This design was run with a modified .lib file in place of the original IHP SG13G2 PDK's. Gate delays, capacitances and power were changed (see the excerpt below), so these are not the results of the original IHP SG13G2. The PDK's .lef, .gds and wire RC files are unchanged.

==> src/rtl/alu_serial_sequencer.sv <==
// Bit-serial ALU sequencer: feeds one operand bit per clock to an external 1-bit ALU slice.
// Optional macro SLT_OVF_CORRECT_EN selects the overflow-corrected signed less bit for SLT.
module alu_serial_sequencer #(
    parameter int WIDTH = 64
) (
    input  logic             clk,
    input  logic             rst,
    input  logic             in_valid,
    output logic             in_ready,
    input  logic [WIDTH-1:0] a,
    input  logic [WIDTH-1:0] b,
    input  logic [3:0]       alu_ctl,
    output logic             s_a,
    output logic             s_b,
    output logic             s_ain,
    output logic             s_bin,
    output logic             s_cin,
    output logic             s_less,
    output logic [1:0]       s_op,
    input  logic             s_o,
    input  logic             s_cout,
    input  logic             s_set,
    input  logic             s_ovf,
    output logic             out_valid,
    input  logic             out_ready,
    output logic [WIDTH-1:0] result,
    output logic             zero,
    output logic             carry_out,
    output logic             overflow
);

    localparam int IW = $clog2(WIDTH);
    localparam logic [IW-1:0] LAST_IDX = IW'(WIDTH - 1);
    localparam logic [3:0] OP_SLT = 4'b0111;

    typedef enum logic [1:0] {
        IDLE = 2'd0,
        RUN  = 2'd1,
        DONE = 2'd2
    } state_e;

    function automatic logic op_supported(input logic [3:0] c);
        case (c)
            4'b0000, 4'b0001, 4'b0010, 4'b0110, 4'b0111, 4'b1100: op_supported = 1'b1;
            default:                                              op_supported = 1'b0;
        endcase
    endfunction

    function automatic logic op_arith(input logic [3:0] c);
        case (c)
            4'b0010, 4'b0110, 4'b0111: op_arith = 1'b1;
            default:                   op_arith = 1'b0;
        endcase
    endfunction

    state_e            state_q, state_d;
    logic [IW-1:0]     idx_q, idx_d;
    logic [WIDTH-1:0]  a_q, a_d, b_q, b_d;
    logic [3:0]        ctl_q, ctl_d;
    logic              carry_q, carry_d;
    logic [WIDTH-1:0]  result_q, result_d;
    logic              zero_q, zero_d, cout_q, cout_d, ovf_q, ovf_d;
    logic              sup_s, less_s;

    assign sup_s = op_supported(ctl_q);

`ifdef SLT_OVF_CORRECT_EN
    assign less_s = s_set ^ s_ovf;
`else
    assign less_s = s_set;
`endif

    assign in_ready  = (state_q == IDLE);
    assign out_valid = (state_q == DONE);
    assign result    = result_q;
    assign zero      = zero_q;
    assign carry_out = cout_q;
    assign overflow  = ovf_q;

    // State and datapath registers; reset aborts any operation in flight.
    always_ff @(posedge clk or posedge rst) begin
        if (rst) begin
            state_q  <= IDLE;
            idx_q    <= {IW{1'b0}};
            a_q      <= {WIDTH{1'b0}};
            b_q      <= {WIDTH{1'b0}};
            ctl_q    <= 4'b0000;
            carry_q  <= 1'b0;
            result_q <= {WIDTH{1'b0}};
            zero_q   <= 1'b0;
            cout_q   <= 1'b0;
            ovf_q    <= 1'b0;
        end else begin
            state_q  <= state_d;
            idx_q    <= idx_d;
            a_q      <= a_d;
            b_q      <= b_d;
            ctl_q    <= ctl_d;
            carry_q  <= carry_d;
            result_q <= result_d;
            zero_q   <= zero_d;
            cout_q   <= cout_d;
            ovf_q    <= ovf_d;
        end
    end

    // Next-state, slice drive and per-bit result collection.
    always_comb begin
        state_d  = state_q;
        idx_d    = idx_q;
        a_d      = a_q;
        b_d      = b_q;
        ctl_d    = ctl_q;
        carry_d  = carry_q;
        result_d = result_q;
        zero_d   = zero_q;
        cout_d   = cout_q;
        ovf_d    = ovf_q;
        s_a      = 1'b0;
        s_b      = 1'b0;
        s_ain    = 1'b0;
        s_bin    = 1'b0;
        s_cin    = 1'b0;
        s_less   = 1'b0;
        s_op     = 2'b00;
        case (state_q)
            IDLE: begin
                if (in_valid) begin
                    a_d     = a;
                    b_d     = b;
                    ctl_d   = alu_ctl;
                    idx_d   = {IW{1'b0}};
                    carry_d = alu_ctl[2];
                    state_d = RUN;
                end else begin
                    state_d = IDLE;
                end
            end
            RUN: begin
                // Unsupported opcodes keep the slice quiet and collect zeros.
                if (sup_s) begin
                    s_a   = a_q[idx_q];
                    s_b   = b_q[idx_q];
                    s_ain = ctl_q[3];
                    s_bin = ctl_q[2];
                    s_op  = ctl_q[1:0];
                    s_cin = carry_q;
                end else begin
                    s_cin = 1'b0;
                end
                carry_d = s_cout;
                if ((idx_q == LAST_IDX) && (ctl_q == OP_SLT)) begin
                    result_d = {{(WIDTH-1){1'b0}}, less_s};
                end else begin
                    result_d[idx_q] = sup_s & s_o;
                end
                if (idx_q == LAST_IDX) begin
                    state_d = DONE;
                    zero_d  = (result_d == {WIDTH{1'b0}});
                    if (op_arith(ctl_q)) begin
                        ovf_d  = s_ovf;
                        cout_d = s_cout;
                    end else begin
                        ovf_d  = 1'b0;
                        cout_d = 1'b0;
                    end
                end else begin
                    idx_d = idx_q + IW'(1);
                end
            end
            DONE: begin
                if (out_ready) begin
                    state_d = IDLE;
                end else begin
                    state_d = DONE;
                end
            end
            default: begin
                state_d = IDLE;
            end
        endcase
    end

endmodule

==> config.mk <==
export PLATFORM = ihp-sg13g2
export DESIGN_NAME = alu_serial_sequencer
export DESIGN_NICKNAME = d
export VERILOG_FILES = /design/src/rtl/alu_serial_sequencer.sv
export SDC_FILE = /design/constraint.sdc
export NUM_CORES = 1
export LEC_CHECK = 0
export BUFFER_PORTS_ARGS = -buffer_cell sg13g2_buf_4
export CORE_MARGIN = 20
export CORE_UTILIZATION = 51
export DETAILED_ROUTE_END_ITERATION = 10
export LIB_FILES = /design/modified/sg13g2_stdcell_typ_1p20V_25C.lib
export PLACE_DENSITY = 0.79
export SLEW_MARGIN = 20
export SYNTH_ARGS = -nofsm -noshare
export SYNTH_HDL_FRONTEND = slang
export SYNTH_SLANG_ARGS = --single-unit
==> constraint.sdc <==
create_clock -name clk -period 3.1 [get_ports clk]
set_clock_uncertainty 0.05 [all_clocks]
set_input_delay 0.155 -clock clk [delete_from_list [all_inputs] [get_ports clk]]
set_output_delay 0.155 -clock clk [all_outputs]
set_load 0.005 [all_outputs]
==> ihp-sg13g2_excerpts/config.mk <==
# Some lines of ihp-sg13g2/config.mk
# The design's config.mk overrides what is set with ?=.
export DONT_USE_CELLS += \
sg13g2_lgcp_1 \
sg13g2_sighold \
sg13g2_slgcp_1 \
sg13g2_dfrbp_2
export IO_PLACER_V ?= Metal2
export IO_PLACER_H ?= Metal3
export CORE_MARGIN ?= 17.5
export PLACE_DENSITY ?= 0.65
export MIN_ROUTING_LAYER    ?= Metal2
export MAX_ROUTING_LAYER    ?= Metal5
==> ihp-sg13g2_excerpts/tech.lef <==
# Some lines of ihp-sg13g2/lef/sg13g2_tech.lef
LAYER Metal1
  TYPE ROUTING ;
  DIRECTION HORIZONTAL ;
  PITCH 0.42 ;
  WIDTH 0.16 ;
END Metal1
LAYER Metal2
  TYPE ROUTING ;
  DIRECTION VERTICAL ;
  PITCH 0.48 ;
  WIDTH 0.20 ;
END Metal2
LAYER Metal3
  TYPE ROUTING ;
  DIRECTION HORIZONTAL ;
  PITCH 0.42 ;
  WIDTH 0.20 ;
END Metal3
LAYER Metal4
  TYPE ROUTING ;
  DIRECTION VERTICAL ;
  PITCH 0.48 ;
  WIDTH 0.20 ;
END Metal4
LAYER Metal5
  TYPE ROUTING ;
  DIRECTION HORIZONTAL ;
  PITCH 0.42 ;
  WIDTH 0.20 ;
END Metal5
# Some lines of ihp-sg13g2/lef/sg13g2_stdcell.lef
SITE CoreSite
  CLASS CORE ;
  SIZE 0.48 BY 3.78 ;
END CoreSite
==> ihp-sg13g2_excerpts/setRC.tcl <==
# Some lines of ihp-sg13g2/setRC.tcl
# kohm/um and pF/um, for estimates until the routed wires are extracted.
set_layer_rc -layer Metal2 -resistance 2.53519E-03 -capacitance 1.69121E-04
set_layer_rc -layer Metal3 -resistance 1.54329E-03 -capacitance 1.82832E-04
set_layer_rc -layer Metal4 -resistance 6.31424E-04 -capacitance 1.66454E-04
set_layer_rc -layer Metal5 -resistance 6.84051E-04 -capacitance 8.57431E-05
set_wire_rc -signal -resistance 2.07259E-03 -capacitance 1.73072E-04
set_wire_rc -clock -resistance 2.48603E-03 -capacitance 1.44812E-04
==> ihp-sg13g2_excerpts/modified/cells.lib <==
/* modified .lib (not the original values) */
/* Excerpt of the modified library that the flow read. Cells: for some kinds of gate, the type with
   the most instances after synthesis of the first run. It also covers part of the worst setup path
   after layout of the first run. Some of that path's arcs have their delay table, with only the
   index points near the path's slews and loads. Of an arc's conditions, only those that set its
   delay on the path are kept. The other tables are samples, cut to their first index points. Other
   cells, attributes and tables are omitted. */
/* /design/modified/sg13g2_stdcell_typ_1p20V_25C.lib (modified) */
library (sg13g2_stdcell_typ_1p20V_25C) {
  delay_model : table_lookup;
  capacitive_load_unit (1,pf);
  leakage_power_unit : "1pW";
  time_unit : "1ns";
  voltage_unit : "1V";
  input_threshold_pct_fall : 50;
  input_threshold_pct_rise : 50;
  nom_voltage : 1.2;
  output_threshold_pct_fall : 50;
  output_threshold_pct_rise : 50;
  slew_lower_threshold_pct_fall : 20;
  slew_lower_threshold_pct_rise : 20;
  slew_upper_threshold_pct_fall : 80;
  slew_upper_threshold_pct_rise : 80;
  power_lut_template (POWER_7x7ds1) {
    variable_1 : input_transition_time;
    variable_2 : total_output_net_capacitance;
  }
  lu_table_template (TIMING_DELAY_7x7ds1) {
    variable_1 : input_net_transition;
    variable_2 : total_output_net_capacitance;
  }
  power_lut_template (passive_POWER_7x1ds1) {
    variable_1 : input_transition_time;
  }
  cell (sg13g2_a22oi_1) {
    area : 10.8486;
    cell_leakage_power : 123.59;
    pin (Y) {
      direction : "output";
      function : "!((A1*A2)+(B1*B2))";
      timing () {
        related_pin : "B1";
        timing_sense : negative_unate;
        timing_type : combinational;
        when : "(A1 * !A2)";
        cell_fall (TIMING_DELAY_7x7ds1) {
          index_1 ("0.174, 0.3294");
          index_2 ("0.001, 0.0234, 0.039");
          values ( \
            "0.101744, 0.253709, 0.338988", \
            "0.128461, 0.318912, 0.414699" \
          );
        }
      }
    }
    pin (A1) {
      direction : "input";
      capacitance : 0.00294843;
    }
    pin (A2) {
      direction : "input";
      capacitance : 0.00294091;
    }
    pin (B1) {
      direction : "input";
      capacitance : 0.00288598;
    }
    pin (B2) {
      direction : "input";
      capacitance : 0.00286462;
    }
  }
  cell (sg13g2_and2_1) {
    area : 9.072;
    cell_leakage_power : 99.0792;
    pin (X) {
      direction : "output";
      function : "(A*B)";
      timing () {
        related_pin : "B";
        timing_sense : positive_unate;
        timing_type : combinational;
        cell_rise (TIMING_DELAY_7x7ds1) {
          index_1 ("0.0966, 0.174");
          index_2 ("0.039, 0.0648, 0.108");
          values ( \
            "0.279578, 0.372717, 0.528449", \
            "0.308611, 0.40192, 0.557424" \
          );
        }
      }
    }
    pin (A) {
      direction : "input";
      capacitance : 0.00249171;
    }
    pin (B) {
      direction : "input";
      capacitance : 0.0024854;
    }
  }
  cell (sg13g2_buf_1) {
    area : 7.2576;
    cell_leakage_power : 134.587;
    pin (X) {
      direction : "output";
      function : "A";
      timing () {
        related_pin : "A";
        timing_sense : positive_unate;
        timing_type : combinational;
        cell_rise (TIMING_DELAY_7x7ds1) {
          index_1 ("0.0186, 0.0966, 0.174, 0.3294");
          index_2 ("0.001, 0.0234, 0.039, 0.0648");
          values ( \
            "0.054671, 0.126847, 0.17478, 0.253901", \
            "0.0912717, 0.164151, 0.212163, 0.291159", \
            "0.114167, 0.187857, 0.235777, 0.314907", \
            "0.146199, 0.222974, 0.270805, 0.349577" \
          );
        }
      }
    }
    pin (A) {
      direction : "input";
      capacitance : 0.00237656;
    }
  }
  cell (sg13g2_dfrbpq_1) {
    area : 48.9888;
    cell_leakage_power : 515.621;
    pin (Q) {
      direction : "output";
      function : "IQ";
      timing () {
        related_pin : "CLK";
        timing_sense : non_unate;
        timing_type : rising_edge;
        cell_rise (TIMING_DELAY_7x7ds1) {
          index_1 ("0.0186, 0.0966, 0.174");
          index_2 ("0.001, 0.0234");
          values ( \
            "0.215711, 0.305747", \
            "0.267559, 0.358389", \
            "0.302982, 0.393645" \
          );
        }
      }
    }
    pin (CLK) {
      direction : "input";
      capacitance : 0.00232653;
      internal_power () {
        rise_power (passive_POWER_7x1ds1) {
          index_1 ("0.0186, 0.0966, 0.174");
          values ( \
            "0.0138085, 0.0133256, 0.0133586" \
          );
        }
      }
    }
    pin (D) {
      direction : "input";
      capacitance : 0.00119248;
    }
    pin (RESET_B) {
      direction : "input";
      capacitance : 0.00427279;
    }
    ff (IQ,IQN) {
      clear : "RESET_B'";
      clocked_on : "CLK";
      next_state : "D";
    }
  }
  cell (sg13g2_inv_1) {
    area : 5.4432;
    cell_leakage_power : 55.4428;
    pin (Y) {
      direction : "output";
      function : "!(A)";
      timing () {
        related_pin : "A";
        timing_sense : negative_unate;
        timing_type : combinational;
        cell_rise (TIMING_DELAY_7x7ds1) {
          index_1 ("0.0186, 0.0966, 0.174");
          index_2 ("0.001, 0.0234");
          values ( \
            "0.0162461, 0.0670686", \
            "0.0314684, 0.100629", \
            "0.0390728, 0.127214" \
          );
        }
      }
    }
    pin (A) {
      direction : "input";
      capacitance : 0.00243733;
    }
  }
  cell (sg13g2_mux2_1) {
    area : 18.144;
    cell_leakage_power : 160.12;
    pin (X) {
      direction : "output";
      function : "(!S*A0)+(S*A1)";
      timing () {
        related_pin : "A0";
        timing_sense : positive_unate;
        timing_type : combinational;
        cell_rise (TIMING_DELAY_7x7ds1) {
          index_1 ("0.0186, 0.0966");
          index_2 ("0.001, 0.0234");
          values ( \
            "0.0707639, 0.134018", \
            "0.102573, 0.166126" \
          );
        }
      }
      internal_power () {
        related_pin : "S";
        rise_power (POWER_7x7ds1) {
          index_1 ("0.0186, 0.0966");
          index_2 ("0.001, 0.0234, 0.039");
          values ( \
            "0.0061722, 0.00643101, 0.00644971", \
            "0.00611009, 0.00635578, 0.00639549" \
          );
        }
      }
    }
    pin (A0) {
      direction : "input";
      capacitance : 0.00294738;
    }
    pin (A1) {
      direction : "input";
      capacitance : 0.00305769;
    }
    pin (S) {
      direction : "input";
      capacitance : 0.00535333;
    }
  }
  cell (sg13g2_nand2_1) {
    area : 7.2576;
    cell_leakage_power : 50.3723;
    pin (Y) {
      direction : "output";
      function : "!(A*B)";
    }
    pin (A) {
      direction : "input";
      capacitance : 0.00204901;
    }
    pin (B) {
      direction : "input";
      capacitance : 0.00211447;
    }
  }
  cell (sg13g2_nand4_1) {
    area : 10.8864;
    pin (Y) {
      direction : "output";
      function : "!(A*B*C*D)";
      timing () {
        related_pin : "A";
        timing_sense : negative_unate;
        timing_type : combinational;
        cell_rise (TIMING_DELAY_7x7ds1) {
          index_1 ("0.0186, 0.0966, 0.174");
          index_2 ("0.001, 0.0234, 0.039");
          values ( \
            "0.021531, 0.0716944, 0.105851", \
            "0.041495, 0.105858, 0.141047", \
            "0.0514066, 0.133102, 0.172215" \
          );
        }
      }
    }
    pin (A) {
      direction : "input";
      capacitance : 0.00203843;
    }
    pin (B) {
      direction : "input";
      capacitance : 0.00213734;
    }
    pin (C) {
      direction : "input";
      capacitance : 0.00215064;
    }
    pin (D) {
      direction : "input";
      capacitance : 0.00212953;
    }
  }
  cell (sg13g2_nor2b_1) {
    area : 9.072;
    cell_leakage_power : 162.823;
    pin (Y) {
      direction : "output";
      function : "!(A+!B_N)";
    }
    pin (A) {
      direction : "input";
      capacitance : 0.00245572;
    }
    pin (B_N) {
      direction : "input";
      capacitance : 0.00190338;
    }
  }
  cell (sg13g2_nor2b_2) {
    area : 12.7008;
    pin (Y) {
      direction : "output";
      function : "!(A+!B_N)";
      timing () {
        related_pin : "B_N";
        timing_sense : positive_unate;
        timing_type : combinational;
        cell_rise (TIMING_DELAY_7x7ds1) {
          index_1 ("0.0966, 0.174");
          index_2 ("0.001, 0.0468, 0.078");
          values ( \
            "0.149228, 0.322723, 0.438029", \
            "0.181542, 0.356052, 0.471314" \
          );
        }
      }
    }
    pin (A) {
      direction : "input";
      capacitance : 0.00476419;
    }
    pin (B_N) {
      direction : "input";
      capacitance : 0.00225159;
    }
  }
  cell (sg13g2_o21ai_1) {
    area : 9.072;
    cell_leakage_power : 170.964;
    pin (Y) {
      direction : "output";
      function : "!((A1+A2)*B1)";
      timing () {
        related_pin : "A1";
        timing_sense : negative_unate;
        timing_type : combinational;
        cell_rise (TIMING_DELAY_7x7ds1) {
          index_1 ("0.0186, 0.0966, 0.174");
          index_2 ("0.001, 0.0234, 0.039");
          values ( \
            "0.0634994, 0.212446, 0.314435", \
            "0.0905809, 0.24323, 0.345488", \
            "0.10819, 0.269577, 0.372209" \
          );
        }
      }
      internal_power () {
        related_pin : "B1";
        rise_power (POWER_7x7ds1) {
          index_1 ("0.0186, 0.0966");
          index_2 ("0.001, 0.0234");
          values ( \
            "0.00117378, 0.00152972", \
            "0.00106748, 0.00136613" \
          );
        }
      }
    }
    pin (A1) {
      direction : "input";
      capacitance : 0.0023938;
    }
    pin (A2) {
      direction : "input";
      capacitance : 0.00237183;
    }
    pin (B1) {
      direction : "input";
      capacitance : 0.00227884;
    }
  }
  cell (sg13g2_or2_1) {
    area : 9.072;
    cell_leakage_power : 125.236;
    pin (X) {
      direction : "output";
      function : "(A+B)";
      timing () {
        related_pin : "A";
        timing_sense : positive_unate;
        timing_type : combinational;
        cell_rise (TIMING_DELAY_7x7ds1) {
          index_1 ("0.0186, 0.0966, 0.174");
          index_2 ("0.001, 0.0234, 0.039");
          values ( \
            "0.0648217, 0.140692, 0.19064", \
            "0.10756, 0.184032, 0.234041", \
            "0.135122, 0.212594, 0.262555" \
          );
        }
      }
    }
    pin (A) {
      direction : "input";
      capacitance : 0.00185156;
    }
    pin (B) {
      direction : "input";
      capacitance : 0.00172284;
    }
  }
  cell (sg13g2_tielo) {
    area : 7.2576;
    cell_leakage_power : 36.4442;
    pin (L_LO) {
      direction : "output";
      function : "0";
    }
  }
  cell (sg13g2_xnor2_1) {
    area : 14.5152;
    cell_leakage_power : 247.354;
    pin (Y) {
      direction : "output";
      function : "!(A^B)";
      timing () {
        related_pin : "A";
        timing_sense : non_unate;
        timing_type : combinational;
        cell_rise (TIMING_DELAY_7x7ds1) {
          index_1 ("0.0186, 0.0966");
          index_2 ("0.001, 0.0234");
          values ( \
            "0.0456927, 0.156589", \
            "0.0688278, 0.18361" \
          );
        }
      }
    }
    pin (A) {
      direction : "input";
      capacitance : 0.0053407;
    }
    pin (B) {
      direction : "input";
      capacitance : 0.00483389;
    }
  }
}
Results with the modified .lib:
* Word level (Yosys, flattened, before mapping)
Cells that the tools add are included.
Operators by class: $add $sub $neg 1, magnitude comparators 2, reductions and logical operators 12, mux-type cells 36, bitwise operators 1, equality and inequality tests 11
Operator list (number):
- two-way mux 64 bit | 2
- bitwise mux 64 bit | 1
- zero test 64 bit | 1
- two-way mux 1 bit | 21
- binary-select mux 1 bit (select 6 bit) | 2
- two-way mux 6 bit | 2
- case mux 6 bit (2 select lines) | 1
- == test 4 x 3 -> 1 bit (second input constant) | 2
- two-way mux 2 bit | 4
- less-than comparator 6 x 7 -> 1 bit (second input constant) | 1
- adder 6 x 1 -> 6 bit (second input constant) | 1
- demux 1 bit (select 6 bit) | 1
- == test 6 bit (second input constant) | 1
- >= comparator 6 x 1 -> 1 bit (second input constant) | 1
- != test 2 bit (second input constant) | 3
- case mux 2 bit (3 select lines) | 1
- AND reduction 2 bit | 3
- OR reduction 6 bit | 1
- == test 4 x 1 -> 1 bit (second input constant) | 1
- == test 4 x 2 -> 1 bit (second input constant) | 1
- == test 4 bit (second input constant) | 1
- zero test 4 bit | 1
- AND reduction 3 bit | 1
- OR reduction 3 bit | 1
- other kinds (7) | 8
Word-level totals: register bits 208, input port bits 140, logic and storage cells 73, output and inout port bits 77

* Logic depth before layout (Yosys ltp)
Gate-level depths: netlist of the first run.
depth after elaboration 8, gate-level depth with buffers 12

* Worst setup path after synthesis of the first run
OpenSTA, ideal clock, no wires.
kind flip-flop to flip-flop, start reg idx_q[0], end reg zero_q (netlist: zero), arrival 1317 ps, stages on the path, launching flop included 11, setup slack 1559 ps, period minus slack after synthesis 1541 ps, buffers on the path 3, path through dfrbpq_1 buf_16 buf_16 nor2b_2 nand2_1 buf_4 o21ai_1 nand4_1 nor4_2 nand4_1 o21ai_1
On the way: word-level cells in the longest chain between the ends 8
Ends and longest elaborated chain:
- start: declaration | line 57 | logic [IW-1:0] idx_q, idx_d;
- start signal: assignment | line 84 | idx_q <= {IW{1'b0}};
- start signal: assignment | line 95 | idx_q <= idx_d;
- less-than comparator 6 x 7 -> 1 bit (not written as such) / >= comparator 6 x 1 -> 1 bit (equally long branches) | line 155 | result_d[idx_q] = sup_s & s_o;
- logical AND 1 bit (not written as such) | line 155
- two-way mux 1 bit (not written as such) | line 155
- demux 1 bit (select 6 bit) | line 155
- bitwise mux 64 bit | line 155
- two-way mux 64 bit | line 152 | if ((idx_q == LAST_IDX) && (ctl_q == OP_SLT)) begin
- two-way mux 64 bit | line 126 | case (state_q)
- zero test 64 bit | line 159 | zero_d = (result_d == {WIDTH{1'b0}});
- end signal: assignment | line 101 | zero_q <= zero_d;
- end: declaration | line 62 | logic zero_q, zero_d, cout_q, cout_d, ovf_q, ovf_d;
Several ways; a longest one is shown, not always the timed one. The select of a mux whose other input is x is not followed. A chain may end at the register's enable or synchronous reset.

* Worst setup path after layout of the first run
start reg idx_q[1], end out s_a
On the way: word-level cells in the longest chain between the ends 4
Ends and longest elaborated chain:
- binary-select mux 1 bit (select 6 bit) | line 142 | s_a = a_q[idx_q];
- two-way mux 1 bit (not written as such) | line 142
- two-way mux 1 bit | line 141 | if (sup_s) begin
- two-way mux 1 bit | line 126
- end: declaration | line 13 | output logic s_a,
No other way between the ends. The select of a mux whose other input is x is not followed.

* Cells and area after synthesis of the first run, for the excerpt's cell types
Cells by type:
- dfrbpq_1 | number 208, total area 10189.7 µm²
- o21ai_1 | number 176, total area 1596.7 µm²
- mux2_1 | number 140, total area 2540.2 µm²
- a22oi_1 | number 73, total area 791.9 µm²
- nand2_1 | number 61, total area 442.7 µm²
- buf_1 | number 42, total area 304.8 µm²
- nand4_1 | number 32, total area 348.4 µm²
- nor2b_1 | number 28, total area 254.0 µm²
- inv_1 | number 17, total area 92.5 µm²
- and2_1 | number 15, total area 136.1 µm²
- or2_1 | number 13, total area 117.9 µm²
- nor2b_2 | number 3, total area 38.1 µm²
- xnor2_1 | number 2, total area 29.0 µm²
- tielo | number 1, total area 7.3 µm²
- other types (21) | number 202, total area 2525.6 µm²
- all cells | number 1013, total area 19414.9 µm²

* Worst setup path after layout of the first run, arc by arc
Extracted parasitics: loads include the wires, and delays are computed at the effective capacitance, not at the whole load.
Start of the path: kind flip-flop to output port, launch clock arrival 0.3413 ns
Arc by arc:
- dfrbpq_1 | pins CLK -> Q, edges rise -> rise, input wire delay 0.0000 ns, input slew 0.0279 ns, output load 0.0152 pF, arc delay 0.2788 ns
- buf_1 | pins A -> X, edges rise -> rise, input wire delay 0.0002 ns, input slew 0.0964 ns, output load 0.0270 pF, arc delay 0.1750 ns
- nor2b_2 | pins B_N -> Y, edges rise -> rise, input wire delay 0.0002 ns, input slew 0.1277 ns, output load 0.0270 pF, arc delay 0.2607 ns
- and2_1 | pins B -> X, edges rise -> rise, input wire delay 0.0002 ns, input slew 0.1679 ns, output load 0.0391 pF, arc delay 0.3062 ns
- buf_1 | pins A -> X, edges rise -> rise, input wire delay 0.0008 ns, input slew 0.2156 ns, output load 0.0395 pF, arc delay 0.2463 ns
- a22oi_1 | pins B1 -> Y, edges rise -> fall, input wire delay 0.0001 ns, input slew 0.1836 ns, output load 0.0034 pF, arc delay 0.1198 ns
- nand4_1 | pins A -> Y, edges fall -> rise, input wire delay 0.0000 ns, input slew 0.0840 ns, output load 0.0043 pF, arc delay 0.0474 ns
- mux2_1 | pins A0 -> X, edges rise -> rise, input wire delay 0.0000 ns, input slew 0.0492 ns, output load 0.0041 pF, arc delay 0.0921 ns
- a221oi_1 | pins A2 -> Y, edges rise -> fall, input wire delay 0.0000 ns, input slew 0.0332 ns, output load 0.0049 pF, arc delay 0.0993 ns
- a221oi_1 | pins A2 -> Y, edges fall -> rise, input wire delay 0.0000 ns, input slew 0.1183 ns, output load 0.0162 pF, arc delay 0.3669 ns
- buf_4 | pins A -> X, edges rise -> rise, input wire delay 0.0004 ns, input slew 0.3321 ns, output load 0.0099 pF, arc delay 0.2141 ns
At the end point: arrival 2.5502 ns, data required time 2.8950 ns, setup slack 0.3448 ns

Results with the modified .lib:
==> results of run 1 <==
-- tightest hold or removal path, stage by stage --
cell      delay, ns
buf_4          0.06
nand2b_1       0.08
nand3_1        0.04
o21ai_1        0.04
-- timing repair --
action                                 CTS  global route
hold buffers                           136             0
endpoints found under the hold margin  137             0
setup endpoints to repair                0             0
-- routing by layer --
layer | up-vias | global-route usage, % | routed length [um]
Metal4 | 4 | 0.9364 | 3365
Metal5 | - | 0 | 31
Metal1 | 4688 | - | -
Metal2 | 4701 | 30.79 | 26200
Metal3 | 483 | 19.68 | 24170
-- synth_stat cells, drive strengths merged --
master	number	share of area (%)
nand2	61	2.3
xnor2	2	0.15
inv	17	0.48
mux4	4	0.79
nand3b	9	0.59
or3	3	0.20
a21o	4	0.26
mux2	140	13
tielo	1	0.037
a21oi	46	2.2
a22oi	73	4.1
nand4	32	1.8
o21ai	176	8.2
nor3	11	0.66
a221oi	5	0.37
nor2	26	1.0
nor2b	31	1.5
nor4	4	0.34
and2	15	0.70
xor2	2	0.15
buf	99	6.5
or2	13	0.61
nand2b	9	0.42
dfrbpq	208	52
and3	3	0.20
nand3	19	0.89
-- per-stage QoR --
| stage | setup slack (ns) | total power [mW] | cells |
|---|---|---|---|
| 2_1_floorplan | 0.1010 | 9.031 | 1013 |
| 3_3_place_gp | 0.8440 | 10.25 | 1273 |
| 3_5_place_dp | 0.7217 | 10.35 | 1273 |
| 4_1_cts | 0.3315 | 12.99 | 1442 |
| 5_1_grt | 0.1473 | 13.54 | 1442 |
| 6_report | 0.3448 | 13.09 | 1442 |
-- flip-flops by register name (all words and copies together), names as in the netlist --
register / count
overflow: 1
zero: 1
b_q: 64
ctl_q: 4
result: 64
carry_out: 1
state_q: 2
idx_q: 6
carry_q: 1
a_q: 64
-- area by class of cell --
cell class | instances | area share, %
Tie cell | 1 | 0.02798
Clock buffer | 33 | 5.352
Timing Repair Buffer | 495 | 24.65
Inverter | 17 | 0.3568
Sequential cell | 208 | 39.29
Multi-Input combinational cell | 688 | 30.33
-- cells by family (layout without fill, tap and decap cells) --
family,count (synthesis),count (layout),synth area share [%]
AO/OA/AOI/OAI,304,304,15.12
XOR/XNOR,4,4,0.2991
buffers and inverters,116,545,6.972
flip-flops,208,208,52.48
multiplexers,144,144,13.87
other,1,1,0.03738
AND/OR/NAND/NOR,236,236,11.22
-- power breakdown --
part           total, mW  switching (mW)  internal, mW
combinational       3.25            1.59          1.66
clock               2.52           0.734          1.79
sequential          7.32           0.703          6.61
total               13.1            3.03          10.1
-- worst paths after layout --
path                            slack, ns  cells past startpoint                   start                endpoint
max in group asynchronous            1.86                      6                     rst     b_q[48]$_DFFE_PP0P_
min in group asynchronous            0.33                      3                     rst     a_q[31]$_DFFE_PP0P_
worst max-delay path                 0.34                     10    idx_q[1]$_DFFE_PP0P_                     s_a
worst min register to register       0.30                      2  result[63]$_DFFE_PP0P_  result[63]$_DFFE_PP0P_
worst min-delay path                 0.04                      4                   s_set   result[0]$_DFFE_PP0P_
worst max register to register       0.83                      9    idx_q[0]$_DFFE_PP0P_        zero$_DFFE_PP0P_
==> summary.md, run 1 <==
| Metric | Value |
|---|---|
| Most common cell after layout, fill and taps aside | `buf_4` |
| Max-fanout violation count | `0` |
| CTS Buf Count | `31` |
| Proportion of layout cells with a drive suffix above 1 | `18.38%` |
| Postcts setup bufs | `0` |
| Wirelength, routed | `53760 um` |
| HP Class | `in2reg` |
| Design area | `0.02594 sq mm` |
| CP delay by family, top | `buffers and inverters` |
| Worst EP required | `2.89 ns` |
| Pwr dens | `504.6 mW/mm^2` |
| First-pass GRT wire length | `78020 um` |
| Fin crit share | `88.88%` |
| Final core occ | `70.42%` |
| Ys Warns | `1` |
| Most frequent cells in the layout | `215 x buf_4, 208 x dfrbpq_1, 176 x o21ai_1, 141 x buf_1, 140 x mux2_1` |
| CTS sink count | `208` |
| P&R area growth vs syn | `33.57%` |
| Setup TNS | `0 ns` |
| Starting density of the core | `52.72%` |
| Root buffer selected by CTS | `buf_8` |
| Clock Latency Late Sink | `0.34 ns` |
| CTS tree | `built` |
| #FFs+latches synth | `208` |
| Fmax | `362.9 MHz` |
| H-tree depth | `2` |
| CP max FO | `8` |
| Maximum buffer depth of the clock tree | `3` |
| Routability congestion estimate | `0.5795` |
| Routed Antenna Nets | `0` |
| Port Buf Inserts | `215` |
| Via density | `6.849` |
| Cells after Synth | `1013` |
| Diodes inserted | `0` |
| Number of I/O pins | `217` |
| Site row count | `50` |
| Hold_ws | `0.03502 ns` |
| Yosys cell types | `35` |
| Min Tclk post-route | `2.755 ns` |
| Vias in the first global route | `9853` |
| Post-DP HPWL | `39220 um` |
| Clock-pin slew on the worst setup and hold paths | `0.03 ns` |
| Worst-Margin Slew | `0.5068 ns` |
| Reg area | `0.01019 sq mm` |
| Final setup viols | `0` |
| Sequential area share after synthesis | `52.48%` |
| Post-synth net total | `1153` |
| # resized after CTS | `0` |
| Area occupied by multi-input gates | `0.007867 sq mm` |
| Tot GR Track Use | `12.53%` |
| Relative slew slack | `79.79%` |
| Drt initial violations | `706` |
| Routed WL per cell | `37.28 um` |
| Startpoint Class | `flip-flop` |
| Initial antenna violation count | `0` |
| RSZ-0062 raised after global routing | `false` |
| Maximum VDD drop | `9.669 mV` |
| Max cap viols | `0` |
| Crit path kind | `reg2out` |
| DIE HEIGHT | `235.1 um` |
| Die Wd | `235.1 um` |
| Lkg Pwr | `770.6 nW` |
| Mapped Area | `0.01942 sq mm` |
| # Taps | `0` |
| Buf/Inv on CP | `3` |
| GRT overflow | `0` |
| Final hold vios | `0` |
| Core Area | `0.03683 sq mm` |
| CP max-delay cell | `a221oi_1` |
| Crit. End Element | `output port` |
| Placed Area | `0.02233 sq mm` |
| Vias | `9876` |
| Worst EP arrival | `2.55 ns` |
| Fillers | `1520` |
| First-pass iteration count of the detailed router | `5` |
| Crit-path cells | `buf_1, nor2b_2, and2_1, buf_1, a22oi_1, nand4_1, mux2_1, a221oi_1, a221oi_1, buf_4` |
| CP peak stage delay | `0.37 ns` |
| Pin count of the biggest net entering global routing | `9` |
| Fin. max-slew vios | `0` |
| Drc violations | `0` |
| Die Area | `0.05528 sq mm` |
| Final #Nets | `1582` |
| Status | `finished clean` |
| Mapped Avg Cell Area | `19.17 sq um` |
Note: power is estimated with default switching activity, not from simulation.
==> run 2: changes to the inputs <==
--- a/config.mk
+++ b/config.mk
@@ -16,2 +16,3 @@
 export SYNTH_HDL_FRONTEND = slang
 export SYNTH_SLANG_ARGS = --single-unit
+export TNS_END_PERCENT = 5
==> constraint.sdc (replaced) <==
create_clock -name clk -period 3.1 [get_ports clk]
set_clock_uncertainty 0.05 [all_clocks]
set_input_delay 0.62 -clock clk [delete_from_list [all_inputs] [get_ports clk]]
set_output_delay 0.62 -clock clk [all_outputs]
set_load 0.005 [all_outputs]
Results with the modified .lib:
==> summary.md, run 2 (synthesized netlist as in run 1, its figures left out) <==
| Metric | Value |
|---|---|
| Starting density of the core | `52.72% (unchanged)` |
| Routability congestion estimate | `0.5842 (+0.81%)` |
| Crit-path cells | `buf_4, and3_1, buf_1, a22oi_1, nand4_1, mux2_1, a221oi_1, a221oi_1, buf_4` |
| CP peak stage delay | `0.35 ns (-0.02 ns)` |
| CTS sink count | `208 (unchanged)` |
| Die Wd | `235.1 um (unchanged)` |
| CTS Buf Count | `31 (unchanged)` |
| Startpoint Class | `flip-flop` |
| Crit. End Element | `output port` |
| Min Tclk post-route | `2.933 ns (+0.1780 ns)` |
| Via density | `7.009 (+2.3%)` |
| Core Area | `0.03683 sq mm (unchanged)` |
| Port Buf Inserts | `215 (unchanged)` |
| Power share of the combinational group | `23.9% (-0.9 points)` |
| Tot GR Track Use | `11.42% (-1.1 points)` |
| Maximum buffer depth of the clock tree | `3 (unchanged)` |
| DIE HEIGHT | `235.1 um (unchanged)` |
| Vias in the first global route | `9247 (-6.2%)` |
| Switch share | `23.10% (-0.037 points)` |
| First-pass GRT wire length | `71630 um (-8.2%)` |
| Most frequent cells in the layout | `216 x buf_4, 207 x dfrbpq_1, 176 x o21ai_1, 140 x mux2_1, 137 x buf_1` |
| Site row count | `50 (unchanged)` |
| Lkg Pwr | `788.5 nW (+2.3%)` |
| Maximum VDD drop | `12.48 mV (+29%)` |
| Clock Latency Late Sink | `0.35 ns (about the same)` |
| RSZ-0062 raised after global routing | `false` |
| Max-fanout violation count | `0 (unchanged)` |
| Final setup viols | `0 (unchanged)` |
| Initial antenna violation count | `0 (unchanged)` |
| Proportion of layout cells with a drive suffix above 1 | `21.61% (+3.2 points)` |
| Post-DP HPWL | `38920 um (-0.77%)` |
| CP max-delay cell | `a221oi_1` |
| Fillers | `1700 (+12%)` |
| Part of the power in registers | `56.6% (+0.7 points)` |
| Root buffer selected by CTS | `buf_8` |
| Internal cell power | `9.978 mW (-0.79%)` |
| Crit path kind | `reg2out` |
| P&R area growth vs syn | `22.66%` |
| Number of I/O pins | `217 (unchanged)` |
| Relative slew slack | `84.07% (+4.3 points)` |
| Fin crit share | `94.62% (+5.7 points)` |
| Diodes inserted | `0 (unchanged)` |
| Drt initial violations | `555 (-21%)` |
| Worst EP arrival | `2.26 ns (-0.29 ns)` |
| Fin. max-slew vios | `0 (unchanged)` |
| Final hold vios | `0 (unchanged)` |
| Vias | `9210 (-6.7%)` |
| CTS tree | `built` |
| H-tree depth | `2 (unchanged)` |
| Wirelength, routed | `48850 um (-9.1%)` |
| P_sw | `2.998 mW (-0.99%)` |
| Most common cell after layout, fill and taps aside | `buf_4` |
| # Taps | `0 (unchanged)` |
| CTS Hold Buffers Added | `0 (-100%)` |
| CP max FO | `8 (unchanged)` |
| HP Class | `reg2reg` |
| Die Area | `0.05528 sq mm (unchanged)` |
| Final #Nets | `1454 (-8.1%)` |
| Fmax | `340.9 MHz (-6.1%)` |
| Pin count of the biggest net entering global routing | `9 (unchanged)` |
| GRT overflow | `0 (unchanged)` |
| Routed WL per cell | `37.17 um (-0.29%)` |
| Setup TNS | `0 ns (unchanged)` |
| Worst-Margin Slew | `0.3995 ns (-0.1073 ns)` |
| First-pass iteration count of the detailed router | `5 (unchanged)` |
| Final Power | `12.98 mW (-0.84%)` |
| Status | `finished clean` |
| Clock-pin slew on the worst setup and hold paths | `0.03 ns (about the same)` |
| Drc violations | `0 (unchanged)` |
| Clk pwr share | `19.5% (+0.2 points)` |
| Worst EP required | `2.43 ns (-0.46 ns)` |
| Pwr dens | `544.9 mW/mm^2 (+8.0%)` |
| Routed Antenna Nets | `0 (unchanged)` |
| Max cap viols | `0 (unchanged)` |
## run 2: cell count changes in the layout (fill, tap and decap cells not counted), sizes merged
cell,previous run,this run
dlygate4sd3,136,0
buf,392,400
## run 2: power by group through the flow
stage | clock network (mW) | registers, mW | logic (mW)
final | 2.53 | 7.35 | 3.10
after global routing | 2.61 | 7.45 | 3.37
after CTS | 2.53 | 7.34 | 3.02
after detailed placement | 0 | 7.37 | 2.98
after global placement | 0 | 7.37 | 2.90
after floorplan | 0 | 6.99 | 2.02
## run 2: cell type report
| type | instances | area (sq um) | area share (%) |
|---|---|---|---|
| sequential | 208 | 10190 | 42.79 |
| clock buffer | 33 | 1388 | 5.828 |
| timing repair buffer | 367 | 4257 | 17.87 |
| tie | 1 | 7.258 | 0.03047 |
| multi-input combinational | 688 | 7880 | 33.08 |
| inverter | 17 | 94.35 | 0.3961 |
## run 2: critical path, delay by kind of cell, from the launching register on
family          cells  cell delay, ns
buf+inv             3            0.63
compound gates      3            0.59
flops               1            0.33
simple gates        2            0.27
mux                 1            0.10
## run 2: through the flow
stage	cell area [sq um]	worst slack [ns]	std cells	utilization (%)	hold slack [ns]
5_1_grt	23820	0.008717	1314	64.66	0.3411
4_1_cts	23740	0.004914	1307	64.46	0.3195
3_5_place_dp	22330	0.3110	1271	60.62	0.3064
2_1_floorplan	19420	0.8564	1013	-	0.2808
6_report	23820	0.1667	1314	64.66	0.3150
3_3_place_gp	22330	0.3930	1271	60.62	0.2950
## run 2: what timing repair did
| action | CTS | global route |
|---|---|---|
| pin swaps | 2 | 3 |
| hold endpoints to repair | 0 | 0 |
| setup endpoints to repair | 1 | 2 |
| setup buffers | 3 | 7 |
| resized for setup | 3 | 9 |
## run 2: path summary, 6_finish.rpt
check                                    endpoint  slack (ns)              startpoint  depth (start not counted)
min in group asynchronous     b_q[31]$_DFFE_PP0P_        0.55                     rst                          2
max reg2reg                 result[2]$_DFFE_PP0P_        0.69    idx_q[2]$_DFFE_PP0P_                         11
min reg2reg                result[63]$_DFFE_PP0P_        0.32  result[63]$_DFFE_PP0P_                          2
max                                           s_a        0.17    idx_q[0]$_DFFE_PP0P_                          9
max in group asynchronous  result[62]$_DFFE_PP0P_        1.61                     rst                          6
min                        result[63]$_DFFE_PP0P_        0.32  result[63]$_DFFE_PP0P_                          2
## run 2: per-layer routing
metal	track usage (%)	vias to the layer above	share of wire [%]	wire length [um]
Metal2	26.02	4327	45	22190
Metal1	-	4443	-	-
Metal4	0.6507	10	6.0	2925
Metal5	0	-	0.13	65
Metal3	19.69	430	48	23670
